`src/rtl/mem_arbiter_pkg.sv`:
```
// Shared types and constants for the memory arbiter slice.
package arb_pkg;

  typedef enum logic {
    ARB    = 1'b0,
    LOCKED = 1'b1
  } arbstate_t;

  // Requester slot assignment.
  localparam int unsigned REQ_DWRITE = 0;
  localparam int unsigned REQ_DREAD  = 1;
  localparam int unsigned REQ_LOADER = 2;

  // Increment an index modulo n.
  function automatic int unsigned wrap_inc(input int unsigned i, input int unsigned n);
    return (i + 1 >= n) ? 0 : i + 1;
  endfunction

endpackage

```
`src/rtl/mem_arbiter_rr_pick.sv`:
```
// Combinational round-robin picker: first set request at or above ptr, wrapping.
module rr_pick
  import arb_pkg::*;
#(
  parameter int unsigned NREQ = 3,
  parameter int unsigned IW   = (NREQ > 1) ? $clog2(NREQ) : 1
) (
  input  logic [NREQ-1:0] req_i,
  input  logic [IW-1:0]   ptr_i,
  output logic [NREQ-1:0] gnt_o,
  output logic [IW-1:0]   idx_o,
  output logic            any_o
);

  logic [IW-1:0] cand;

  // Walk NREQ candidates starting at ptr and keep the first requester found.
  always_comb begin
    gnt_o = '0;
    idx_o = '0;
    any_o = 1'b0;
    cand  = ptr_i;
    for (int unsigned k = 0; k < NREQ; k++) begin
      if (!any_o && req_i[cand]) begin
        any_o       = 1'b1;
        gnt_o[cand] = 1'b1;
        idx_o       = cand;
      end
      cand = IW'(wrap_inc(32'(cand), NREQ));
    end
  end

endmodule

```
`src/rtl/mem_arbiter.sv`:
```
// Single-port RAM arbiter: round-robin among requesters with optional
// grant locking (read-modify-write) bounded by LOCK_MAX cycles.
module mem_arbiter
  import arb_pkg::*;
#(
  parameter int unsigned NREQ     = 3,
  parameter int unsigned LOCK_MAX = 15
) (
  input  logic                  clk,
  input  logic                  reset,
  input  logic [NREQ-1:0]       req,
  input  logic [NREQ-1:0]       lock,
  input  logic [NREQ-1:0][15:0] addr,
  input  logic [NREQ-1:0][15:0] wdata,
  input  logic [NREQ-1:0][1:0]  we,
  output logic [NREQ-1:0]       gnt,
  output logic [NREQ-1:0]       rvalid,
  output logic [15:0]           rdata,
  output logic                  mem_en,
  output logic [15:0]           mem_addr,
  output logic [15:0]           mem_wdata,
  output logic [1:0]            mem_we,
  input  logic [15:0]           mem_rdata,
  output logic                  lock_err
);

  localparam int unsigned IW = (NREQ > 1) ? $clog2(NREQ) : 1;
  localparam int unsigned CW = $clog2(LOCK_MAX + 1);

  arbstate_t       state_q, state_d;
  logic [IW-1:0]   ptr_q, ptr_d;
  logic [IW-1:0]   owner_q, owner_d;
  logic [CW-1:0]   cnt_q, cnt_d;
  logic [NREQ-1:0] rvalid_q, rvalid_d;

  logic [NREQ-1:0] pick_gnt;
  logic [IW-1:0]   pick_idx;
  logic            pick_any;

  logic [IW-1:0]   gidx;
  logic            gany;
  logic            at_max;

  rr_pick #(
    .NREQ (NREQ),
    .IW   (IW)
  ) u_pick (
    .req_i (req),
    .ptr_i (ptr_q),
    .gnt_o (pick_gnt),
    .idx_o (pick_idx),
    .any_o (pick_any)
  );

  assign at_max = (cnt_q == CW'(LOCK_MAX));

  // State register: arbitration state, pointer, lock owner/counter, read-valid pipe.
  always_ff @(posedge clk or negedge reset) begin
    if (!reset) begin
      state_q  <= ARB;
      ptr_q    <= '0;
      owner_q  <= '0;
      cnt_q    <= '0;
      rvalid_q <= '0;
    end else begin
      state_q  <= state_d;
      ptr_q    <= ptr_d;
      owner_q  <= owner_d;
      cnt_q    <= cnt_d;
      rvalid_q <= rvalid_d;
    end
  end

  // Next state: advance pointer on free grants, enter/leave lock, bound lock length.
  always_comb begin
    state_d  = state_q;
    ptr_d    = ptr_q;
    owner_d  = owner_q;
    cnt_d    = cnt_q;
    rvalid_d = '0;
    if (gany && (we[gidx] == 2'b00)) begin
      rvalid_d[gidx] = 1'b1;
    end
    unique case (state_q)
      ARB: begin
        if (gany) begin
          ptr_d = IW'(wrap_inc(32'(gidx), NREQ));
          if (lock[gidx]) begin
            state_d = LOCKED;
            owner_d = gidx;
            cnt_d   = CW'(1);
          end
        end
      end
      LOCKED: begin
        if (at_max) begin
          state_d = ARB;
          ptr_d   = IW'(wrap_inc(32'(owner_q), NREQ));
          cnt_d   = '0;
        end else if (!lock[owner_q]) begin
          state_d = ARB;
          cnt_d   = '0;
        end else begin
          cnt_d = cnt_q + 1'b1;
        end
      end
      default: state_d = ARB;
    endcase
  end

  // Outputs: grant selection (gated by reset), RAM mux, read data, lock error pulse.
  always_comb begin
    gnt      = '0;
    gidx     = '0;
    gany     = 1'b0;
    lock_err = 1'b0;
    if (reset) begin
      unique case (state_q)
        ARB: begin
          gnt  = pick_gnt;
          gidx = pick_idx;
          gany = pick_any;
        end
        LOCKED: begin
          lock_err = at_max;
          if (req[owner_q]) begin
            gnt[owner_q] = 1'b1;
            gidx         = owner_q;
            gany         = 1'b1;
          end
        end
        default: ;
      endcase
    end
    mem_en    = gany;
    mem_addr  = gany ? addr[gidx]  : '0;
    mem_wdata = gany ? wdata[gidx] : '0;
    mem_we    = gany ? we[gidx]    : '0;
    rvalid    = rvalid_q;
    rdata     = (|rvalid_q) ? mem_rdata : '0;
  end

endmodule

```
`config.mk`:
```
export PLATFORM = asap7
export DESIGN_NAME = mem_arbiter
export DESIGN_NICKNAME = d
export VERILOG_FILES = /design/src/rtl/mem_arbiter_pkg.sv /design/src/rtl/mem_arbiter_rr_pick.sv /design/src/rtl/mem_arbiter.sv
export SDC_FILE = /design/constraint.sdc
export NUM_CORES = 1
export LEC_CHECK = 0
export BUFFER_PORTS_ARGS = -buffer_cell BUFx2_ASAP7_75t_R
export CAP_MARGIN = 20
export CORE_ASPECT_RATIO = 0.5
export CORE_MARGIN = 2.5
export CORE_UTILIZATION = 43
export CORNER = TC
export CTS_BUF_LIST = BUFx16f_ASAP7_75t_R
export CTS_CLUSTER_SIZE = 8
export DETAILED_ROUTE_END_ITERATION = 6
export PLACE_DENSITY = 0.92
export SYNTH_ARGS = -nofsm -noshare
export SYNTH_HDL_FRONTEND = slang
export SYNTH_SLANG_ARGS = --single-unit
```
`constraint.sdc`:
```
# times in ps, capacitances in fF
create_clock -name clk -period 365 [get_ports clk]
set_clock_uncertainty 20 [all_clocks]
set_input_delay 54.75 -clock clk [delete_from_list [all_inputs] [get_ports clk]]
set_output_delay 54.75 -clock clk [all_outputs]
set_load 0.5 [all_outputs]
```
==> run_results.csv, run 1 <==
group,metric,value,unit
run_status,outcome,"finished with violations",
run_status,failed_checks,"negative setup slack",
setup_path,worstSetupPathType,"reg2out",
setup_path,cp_data_arrival_time,329,ps
die,die_h,11.0,um
logic_synthesis,syn_inst,278,
routing,vias_per_cell,7.03,
timing,post-route-worst-setup-slack,-38.5,ps
cells_and_area,utilization,75.3,%
logic_synthesis,yosysTopAreaCellShare,23.1,%
setup_path,cp-start-kind,"flop",
run,max_cap_viol_count,0,
routing,drt-pass1-iter-count,4,
power,seqPwrFrac,10.2,%
global_routing,gr-total-overflow,0,
clock_network,clk_latency,36,ps
global_routing,grt_max_degree,21,
timing,min_period,403,ps
global_routing,grt_pass1_wl,1960,um
placed_design,dpl.cell_count,520,
timing,post-route-period-util,111,%
cells_and_area,fin_nets,626,
clock_network,cts_buffer_depth,2,
setup_path,rr_endpoint,"cnt_q[3]$_DFFE_PN0P_",
clock_network,cts_sinks,12,
placed_design,place_hpwl,1120,um
setup_path,reg2regPathDepth,8,
timing,final-setup-viol-count,34,
timing,worst_pin_slew,99.1,ps
logic_synthesis,synth_xor_area_share,0,%
timing,maxSlewHeadroom,69.0,%
power,irDropWorstVdd,5.09,mV
clock_network,htreeDepth,1,
setup_path,r2r_slack,10,ps
setup_path,timing.rr.start,"ptr_q[0]$_DFFE_PN0P_",
logic_synthesis,ys_seq_area_share,14.8,%
global_routing,grtUsagem4,3.89,%
timing,fmax,2480,MHz
worst_hold_path,min_path_type,"in2async",
logic_synthesis,yosys_warnings,1,
logic_synthesis,yosysTopAreaCell,"AND2x2",
logic_synthesis,synthAdderAreaFrac,0,%
routing,wl,1410,um
placed_design,pre_cts_ws,-22.7,ps
setup_path,worstPathRequired,290,ps
die,die_w,16.9,um
cells_and_area,final_cells,541,
cells_and_area,diodes,0,
routing,m3_length,588,um
timing,fin_tns_setup,-1199,ps
logic_synthesis,synth_area,30.7,um^2
clock_network,clk_pin_slew,9,ps
power,power,630,uW
power,power.share.combinational,77.6,%
clock_network,cts_buffers,3,
placed_design,portBuffers,183,
global_routing,use_m2,13.3,%
timing,rsz0062_at_grt,"true",
global_routing,grt-busiest-layer,"M3",
global_routing,first_global_vias,3546,
setup_path,end_kind,"output pin",
power,p_int,402,uW
logic_synthesis,postSynthRegisterBits,12,
die,ioPinCount,184,
routing,ant_nets,0,
logic_synthesis,yosys.area_share.simple,46.4,%
timing,drv_slew,0,
power,leakage,53.6,nW
routing,drt_iter0_drc,119,
setup_path,cp_max_fo,12,
cells_and_area,syn_to_final_growth,65.4,%
routing,vias,3801,
placed_design,place_congestion,0.552,
die,start_util,45.5,%
global_routing,grt_usage,8.34,%
clock_network,cts_tree,"done",
logic_synthesis,synth_comb_area_leader,"simple AND/OR/NAND/NOR gates",
power,pwr-share-clk,12.3,%
logic_synthesis,ys_top_cells_by_area,"AND2x2 (23%), DFFASRHQNx1 (15%), OA211x2 (14%)",
timing,hold_viol_final,0,
logic_synthesis,syn-mean-instance-area,0.110,um^2
power,p_sw_share,36.2,%
die,core,67.4,um^2
routing,drc,0,
global_routing,use_m3,15.5,%
power,p_per_area,12400,mW/mm^2
routing,wl_m2,356,um
logic_synthesis,synth_cell_types,32,
clock_network,hold_buffers,0,
die,dieArea,186,um^2
die,placementRows,21,
clock_network,root_buffer,"BUFx16f",
logic_synthesis,synth_compound_area_share,28.1,%
routing,routedWlPerCell,2.60,um
routing,m4_length,201,um
cells_and_area,final_layout_size_suffix_gt1_share,76.8,%
power,p_switching,228,uW
## how the worst max path moves through the flow
stage                                    start  depth (start not counted)           end
after floorplan           ptr_q[0]$_DFFE_PN0P_                          8  mem_addr[10]
after detailed placement                req[0]                          9  mem_wdata[6]
after CTS                 ptr_q[0]$_DFFE_PN0P_                          9  mem_wdata[6]
final                     ptr_q[0]$_DFFE_PN0P_                          9   mem_addr[2]
after global placement                  req[0]                          9  mem_wdata[3]
after global routing      ptr_q[0]$_DFFE_PN0P_                          9   mem_addr[2]
## routing by layer
metal / part of all wire (%) / vias up
M1: - / 1403
M2: 25 / 1837
M3: 42 / 392
M4: 14 / 165
M5: 19 / 2
M6: 0 / 2
M7: 0 / -
## cell families (layout without fill, tap and decap cells)
logic type	count (synthesis)	count (layout)
simple gates	154	154
other cells	1	12
flops	12	12
buf+inv	38	248
compound gates	73	73
## synthesized netlist by cell type
cell	number
AND2x2	81
OA211x2	38
OR3x1	37
DFFASRHQNx1	12
INVx1	12
OA21x2	12
BUFx2	11
AO21x1	10
BUFx6f	7
AND2x4	6
AND3x1	6
NAND2x1	5
NOR2x1	5
OR2x2	5
AND4x1	3
AOI21x1	3
AO221x1	2
AOI211x1	2
BUFx4f	2
INVx2	2
INVx4	2
NOR3x1	2
OA31x2	2
OAI21x1	2
OR4x1	2
AND3x4	1
AO211x2	1
AOI221x1	1
BUFx12f	1
BUFx3	1
NAND3x1	1
TIEHIx1	1
## timing repair
| action | CTS | global route |
|---|---|---|
| endpoints found under the setup margin | 34 | 36 |
| setup buffers | 5 | 3 |
| gates cloned | 4 | 5 |
| resized for setup | 56 | 20 |
| pin swaps | 3 | 4 |
## power by group through the flow
stage / clock network [mW] / logic, mW / registers [mW]
3_3_place_gp: 0 / 0.415 / 0.0641
5_1_grt: 0.0793 / 0.510 / 0.0650
2_1_floorplan: 0 / 0.290 / 0.0661
4_1_cts: 0.0778 / 0.461 / 0.0641
3_5_place_dp: 0 / 0.419 / 0.0646
6_report: 0.0773 / 0.489 / 0.0641
## cell usage in the layout (no fill, tap or decap)
master,synthesis,routed
AOI221x1,1,1
INVx8,0,1
BUFx4f,2,1
BUFx12f,1,4
BUFx6f,7,15
AOI211x1,2,2
NAND2x2,0,1
INVx1,12,12
NAND2x1,5,4
OA211x2,38,38
OA31x2,2,2
AOI21x1,3,3
OAI21x1,2,2
INVx4,2,2
AND3x1,6,6
TIEHIx1,1,12
AND2x2,81,77
OR4x1,2,2
AND3x4,1,1
BUFx16f,0,3
NOR3x1,2,2
BUFx3,1,55
BUFx2,11,151
AO21x1,10,10
OA21x2,12,12
NAND3x1,1,1
INVx5,0,1
DFFASRHQNx1,12,12
INVx2,2,2
AO221x1,2,2
AO211x2,1,1
AND4x1,3,3
AND2x4,6,10
NOR2x1,5,5
OR3x1,37,37
BUFx4,0,1
OR2x2,5,5
## layout make-up
class / count / area, um^2
clock buffers: 3 / 0.962
clock inverters: 1 / 0.0583
tie cells: 12 / 0.525
flip-flops and latches: 12 / 4.55
repair inverters: 1 / 0.146
repair buffers: 227 / 19.3
inverters: 16 / 0.860
multi-input cells: 227 / 23.2
well taps: 42 / 1.22
fillers: 339 / 16.6
## critical path, cell delays in order, from the launching register on
cell and delay [ps]:
DFFASRHQNx1 65, AO21x1 30, AOI211x1 24, OAI21x1 21, BUFx6f 27, BUFx12f 21, AND2x2 20, OR3x1 29
OA211x2 36, BUFx3 19
## stage by stage
step	hold WS, ps	area, um^2
after floorplan	13.6	31.2
after global placement	50.5	46.2
after detailed placement	50.8	46.2
after CTS	12.0	49.4
after global routing	13.1	50.8
final	12.4	50.8
## state kept, by name, summed over array words and instances (netlist names)
signal	cells
rvalid	3
ptr_q	2
cnt_q	4
owner_q	2
state_q	1
No activity file was read; power rests on OpenSTA's default activity.
==> run 2, diff against run 1 <==
MAX_ROUTING_LAYER = M5   (was default)
==> run 2 against run 1 <==
Effect of this change: hold slack better by 0.76 ps; register-to-register slack better by 4 ps; flip-flop and latch count unchanged; critical path type unchanged; utilization decreased by 1.9 points; clock-buffer cell count is the same; global-route usage increased by 2.6 points; combinational power fell by 7.2%; non-clock buffer count decreased by 7; the flow still finishes with violations (negative setup slack); critical path depth did not move.
==> run_results.csv, run 2 (synthesis results as in run 1) <==
group,metric,value,unit
setup_path,endpoint,"mem_addr[15]",
placed_design,place_hpwl,1130,um
routing,drc,0,
cells_and_area,final_layout_size_suffix_gt1_share,76.3,%
routing,vias_per_cell,7.01,
setup_path,cp-start-kind,"flop",
setup_path,startpoint,"ptr_q[0]$_DFFE_PN0P_",
placed_design,portBuffers,183,
setup_path,cp.depth,9,
cells_and_area,fin_nets,620,
power,leakage,51.0,nW
global_routing,grt_max_degree,21,
routing,drt-pass1-iter-count,3,
timing,min_period,407,ps
cells_and_area,layout_commonest_cell,"BUFx2",
clock_network,cts_buffers,3,
clock_network,clk_latency,35,ps
cells_and_area,multi_input_area,23.2,um^2
setup_path,slowest_delay,65,ps
timing,final-setup-viol-count,34,
global_routing,first_global_vias,3593,
routing,routedWlPerCell,2.56,um
run_status,outcome,"finished with violations",
cells_and_area,largest_reg_flops,4,
die,die_w,16.9,um
routing,ant_nets,0,
cells_and_area,top_register,"cnt_q",
routing,vias,3749,
timing,worst_pin_slew,101,ps
run,max_cap_viol_count,0,
setup_path,reg2regPathDepth,8,
worst_hold_path,min_path_type,"in2reg",
clock_network,cts_buffer_depth,2,
setup_path,timing.rr.start,"ptr_q[0]$_DFFE_PN0P_",
die,dieArea,186,um^2
global_routing,grt_pass1_wl,1990,um
clock_network,cts_sinks,12,
worst_hold_path,worstHoldPathCells,2,
power,p_per_area,12000,mW/mm^2
placed_design,place_congestion,0.614,
cells_and_area,stdcell_area,49.5,um^2
die,core,67.4,um^2
timing,post-route-period-util,111,%
setup_path,cp.buffers_inverters,3,
placed_design,pre_cts_ws,-22.0,ps
placed_design,placed_cell_area,46.2,um^2
timing,fin_tns_setup,-1337,ps
cells_and_area,syn_to_final_growth,61.4,%
global_routing,grt_usage,11.0,%
die,start_util,45.5,%
die,ioPinCount,184,
setup_path,worstSetupPathType,"reg2out",
setup_path,cpMaxStageDelayCell,"DFFASRHQNx1",
setup_path,end_kind,"output pin",
cells_and_area,diodes,0,
global_routing,gr-total-overflow,0,
setup_path,cp_common_cell,"BUFx6f",
run_status,failed_checks,"negative setup slack",
timing,hold_viol_final,0,
clock_network,htreeDepth,1,
routing,wl,1370,um
routing,drt_iter0_drc,84,
cells_and_area,layout_common_cells,"BUFx2 (164), AND2x2 (76), BUFx3 (41)",
setup_path,r2r_slack,14,ps
clock_network,root_buffer,"BUFx16f",
cells_and_area,seqCellArea,4.55,um^2
clock_network,cts_tree,"done",
power,power,596,uW
setup_path,cp_top_family,"compound AO/OA/AOI/OAI gates",
timing,drv_slew,0,
timing,maxSlewHeadroom,68.4,%
die,placementRows,21,
setup_path,worstPathRequired,290,ps
cells_and_area,fill_cells,358,
die,die_h,11.0,um
setup_path,crit_chain,"AO21x1 -> AOI211x1 -> OAI21x1 -> BUFx6f -> BUFx6f -> AND2x2 -> OR3x1 -> OA211x2 -> BUFx2",
power,irDropWorstVdd,5.82,mV
clock_network,clk_pin_slew,9,ps
timing,fmax,2460,MHz
setup_path,cp_data_arrival_time,332,ps
timing,rsz0062_at_grt,"true",
timing,post-route-worst-setup-slack,-41.6,ps
setup_path,rr_endpoint,"cnt_q[3]$_DFFE_PN0P_",
setup_path,cp_max_fo,6,
clock_network,hold_buffers,0,
==> run 2: timing repair <==
item                                    in CTS  in global routing
resized for setup                           45                  5
pin swaps                                    6                  1
endpoints found under the hold margin        0                  0
setup buffers                                5                  0
endpoints found under the setup margin      34                 34
cloned                                       6                  1
==> run 2: metal layers <==
metal  routed length, um  GRT usage (%)  part of all wire, %  vias up
M1                     -              -                    -     1391
M6                     0              -                    0        0
M4                   175           3.23                   13      155
M2                   365           14.2                   27     1857
M5                   216           7.36                   16        0
M7                     0              -                    0        -
M3                   613           16.7                   45      346
==> run 2: how the worst min path moves through the flow <==
stage	from	to	slack (ps)
2_1_floorplan	reset	cnt_q[0]$_DFFE_PN0P_	14
6_report	we[4]	rvalid[2]$_DFF_PN0_	13
3_5_place_dp	we[4]	rvalid[2]$_DFF_PN0_	51
3_3_place_gp	we[4]	rvalid[2]$_DFF_PN0_	51
4_1_cts	we[4]	rvalid[2]$_DFF_PN0_	12
5_1_grt	we[4]	rvalid[2]$_DFF_PN0_	13
==> run 2: final cells by class <==
type                       instances  area share (%)
clock buffer                       3            1.94
clock inverter                     1           0.118
inverter                          16            1.68
multi-input combinational        227            46.8
sequential                        12            9.19
tap                               42            2.47
tie                               12            1.06
timing repair buffer             220            36.2
timing repair inverter             2           0.530
==> run 2: where the power goes <==
group	switching, mW	internal, mW	total (mW)
clock	0.0198	0.0574	0.0772
sequential	0.0129	0.0513	0.0642
combinational	0.188	0.266	0.454
total	0.221	0.375	0.596
==> run 2: worst reg2reg max path: cells and delay by family, from the launching register on <==
| kind | cells | stage delay, ps |
|---|---|---|
| buf+inv | 2 | 57 |
| flops | 1 | 65 |
| simple gates | 2 | 67 |
| compound gates | 4 | 122 |
==> run 2: through the flow <==
step / instances / hold WS [ps] / util [%]
floorplan: 289 / 13.6 / -
global placement: 520 / 50.5 / 68.5
detailed placement: 520 / 50.8 / 68.5
CTS: 534 / 12.2 / 73.0
global route: 535 / 13.5 / 73.5
finish: 535 / 13.2 / 73.5
==> run 3, diff against run 2 <==
CORE_UTILIZATION = 25   (was 43)
PLACE_DENSITY = 0.63   (was 0.92)
==> run 3 against run 2 <==
Effect of this change: the flow still finishes with violations (negative setup slack); first-iteration DRC count down 17%; combinational power is 5.1% higher; sequential power about the same; critical path type unchanged; critical endpoint is now mem_addr[8]; highest routed layer unchanged.
==> run_results.csv, run 3 (synthesis results as in run 1) <==
group,metric,value,unit
cells_and_area,fill_cells,641,
setup_path,reg2regPathDepth,9,
setup_path,cpMaxStageDelayCell,"DFFASRHQNx1",
clock_network,hold_buffers,0,
routing,vias_per_cell,6.50,
power,power.share.combinational,77.3,%
die,die_w,20.7,um
power,leakage,52.5,nW
routing,m4_length,135,um
die,start_util,26.0,%
routing,wl,1440,um
routing,topRoutingLayerUsed,"M5",
placed_design,place_hpwl,1230,um
setup_path,worstSetupPathType,"reg2out",
routing,drt-pass1-iter-count,4,
setup_path,cp-start-kind,"flop",
clock_network,cts_buffer_depth,2,
setup_path,worstPathRequired,290,ps
cells_and_area,largest_reg_flops,4,
power,p_switching,224,uW
routing,vias,3620,
die,placementRows,28,
routing,drc,0,
cells_and_area,final_layout_size_suffix_gt1_share,76.6,%
clock_network,cts_sinks,12,
global_routing,first_global_vias,3532,
power,irDropWorstVdd,2.78,mV
timing,min_period,408,ps
cells_and_area,syn_to_final_growth,66.2,%
routing,wl_m2,416,um
placed_design,portBuffers,183,
power,seqPwrFrac,10.4,%
setup_path,cp_data_arrival_time,333,ps
clock_network,clk_pin_slew,9,ps
die,dieArea,265,um^2
power,p_sw_share,36.3,%
timing,worst_pin_slew,91.9,ps
run_status,outcome,"finished with violations",
setup_path,slowest_delay,67,ps
cells_and_area,layout_commonest_cell,"BUFx2",
cells_and_area,layout_common_cells,"BUFx2 (167), AND2x2 (73), BUFx3 (45)",
setup_path,cp_max_fo,14,
routing,drt_iter0_drc,70,
die,ioPinCount,184,
power,pwr-share-clk,12.4,%
clock_network,cts_buffers,3,
power,power,617,uW
run_status,failed_checks,"negative setup slack",
timing,holdWs,12.8,ps
timing,final-setup-viol-count,34,
setup_path,crit_chain,"BUFx3 -> NAND2x1 -> OA21x2 -> AO211x2 -> INVx3 -> BUFx6f -> OR3x1 -> OA211x2 -> BUFx2",
timing,post-route-period-util,112,%
routing,ant_nets,0,
clock_network,cts_tree,"done",
timing,drv_slew,0,
cells_and_area,top_register,"cnt_q",
die,core,118,um^2
worst_hold_path,min_path_type,"in2async",
setup_path,end_kind,"output pin",
timing,maxSlewHeadroom,71.3,%
placed_design,place_congestion,0.633,
timing,post-route-worst-setup-slack,-43.0,ps
power,p_per_area,12100,mW/mm^2
global_routing,grt_max_degree,30,
timing,hold_viol_final,0,
run,max_cap_viol_count,0,
global_routing,grt_usage,7.96,%
timing,fmax,2450,MHz
global_routing,gr-total-overflow,0,
cells_and_area,diodes,0,
timing,rsz0062_at_grt,"true",
cells_and_area,fin_nets,628,
routing,routedWlPerCell,2.58,um
routing,m3_length,617,um
clock_network,root_buffer,"BUFx16f",
die,die_h,12.8,um
clock_network,clk_latency,36,ps
clock_network,htreeDepth,1,
power,p_int,393,uW
global_routing,grt_pass1_wl,2030,um
run 3: cell types whose count changed in the layout (fill, tap and decap cells not counted), sizes merged:
cell  previous run  this run
BUF            223       232
INV             19        18
run 3: stage by stage:
stage / setup TNS, ps / setup WS, ps / area [um^2] / cells / utilization [%]
5_1_grt: -1741 / -54.0 / 51.0 / 557 / 43.2
2_1_floorplan: 0 / 13.1 / 31.2 / 289 / -
3_5_place_dp: -711 / -24.7 / 47.1 / 539 / 39.9
6_report: -1352 / -43.0 / 51.0 / 557 / 43.2
3_3_place_gp: -663 / -22.7 / 47.1 / 539 / 39.9
4_1_cts: -1364 / -43.2 / 49.3 / 549 / 41.8
run 3: what timing repair did:
action,CTS,global route
setup endpoints to repair,34,40
setup buffers,3,7
gates resized for setup,22,28
cloned,3,2
pin swaps,4,10
run 3: power groups by stage:
stage / logic [mW] / registers, mW / clock network [mW]
after global placement: 0.430 / 0.0642 / 0
after floorplan: 0.290 / 0.0661 / 0
after CTS: 0.454 / 0.0638 / 0.0769
final: 0.477 / 0.0639 / 0.0764
after detailed placement: 0.432 / 0.0643 / 0
after global routing: 0.500 / 0.0650 / 0.0783
run 3: critical path, delay by kind of cell, from the launching register on:
| family | cells | cell delay (ps) |
|---|---|---|
| AOI/OAI and AO/OA | 3 | 95 |
| buffers and inverters | 4 | 86 |
| DFF | 1 | 67 |
| and+or+nand+nor | 2 | 43 |
run 3: cell type report:
type | instances | area [um^2] | area share [%]
multi-input combinational | 227 | 23.3 | 45.8
timing repair buffer | 229 | 18.9 | 37.1
sequential | 12 | 4.55 | 8.92
tap | 56 | 1.63 | 3.20
clock buffer | 3 | 0.962 | 1.89
inverter | 16 | 0.889 | 1.74
tie | 12 | 0.525 | 1.03
timing repair inverter | 1 | 0.102 | 0.200
clock inverter | 1 | 0.0583 | 0.114
run 3: worst paths after layout:
path                                       from              endpoint  slack (ps)
max                        ptr_q[0]$_DFFE_PN0P_           mem_addr[8]         -43
min                                       reset  ptr_q[0]$_DFFE_PN0P_          13
max reg2reg                ptr_q[0]$_DFFE_PN0P_  cnt_q[3]$_DFFE_PN0P_         0.4
min reg2reg                cnt_q[2]$_DFFE_PN0P_  cnt_q[2]$_DFFE_PN0P_          63
max in group asynchronous                 reset  cnt_q[2]$_DFFE_PN0P_         293
min in group clk                          we[4]   rvalid[2]$_DFF_PN0_          13
run 3: layer usage:
metal  track usage [%]  vias up
M6                   -        0
M5                6.56        0
M2                10.3     1798
M1                   -     1407
M4                2.16      153
M3                11.5      262
M7                   -        -
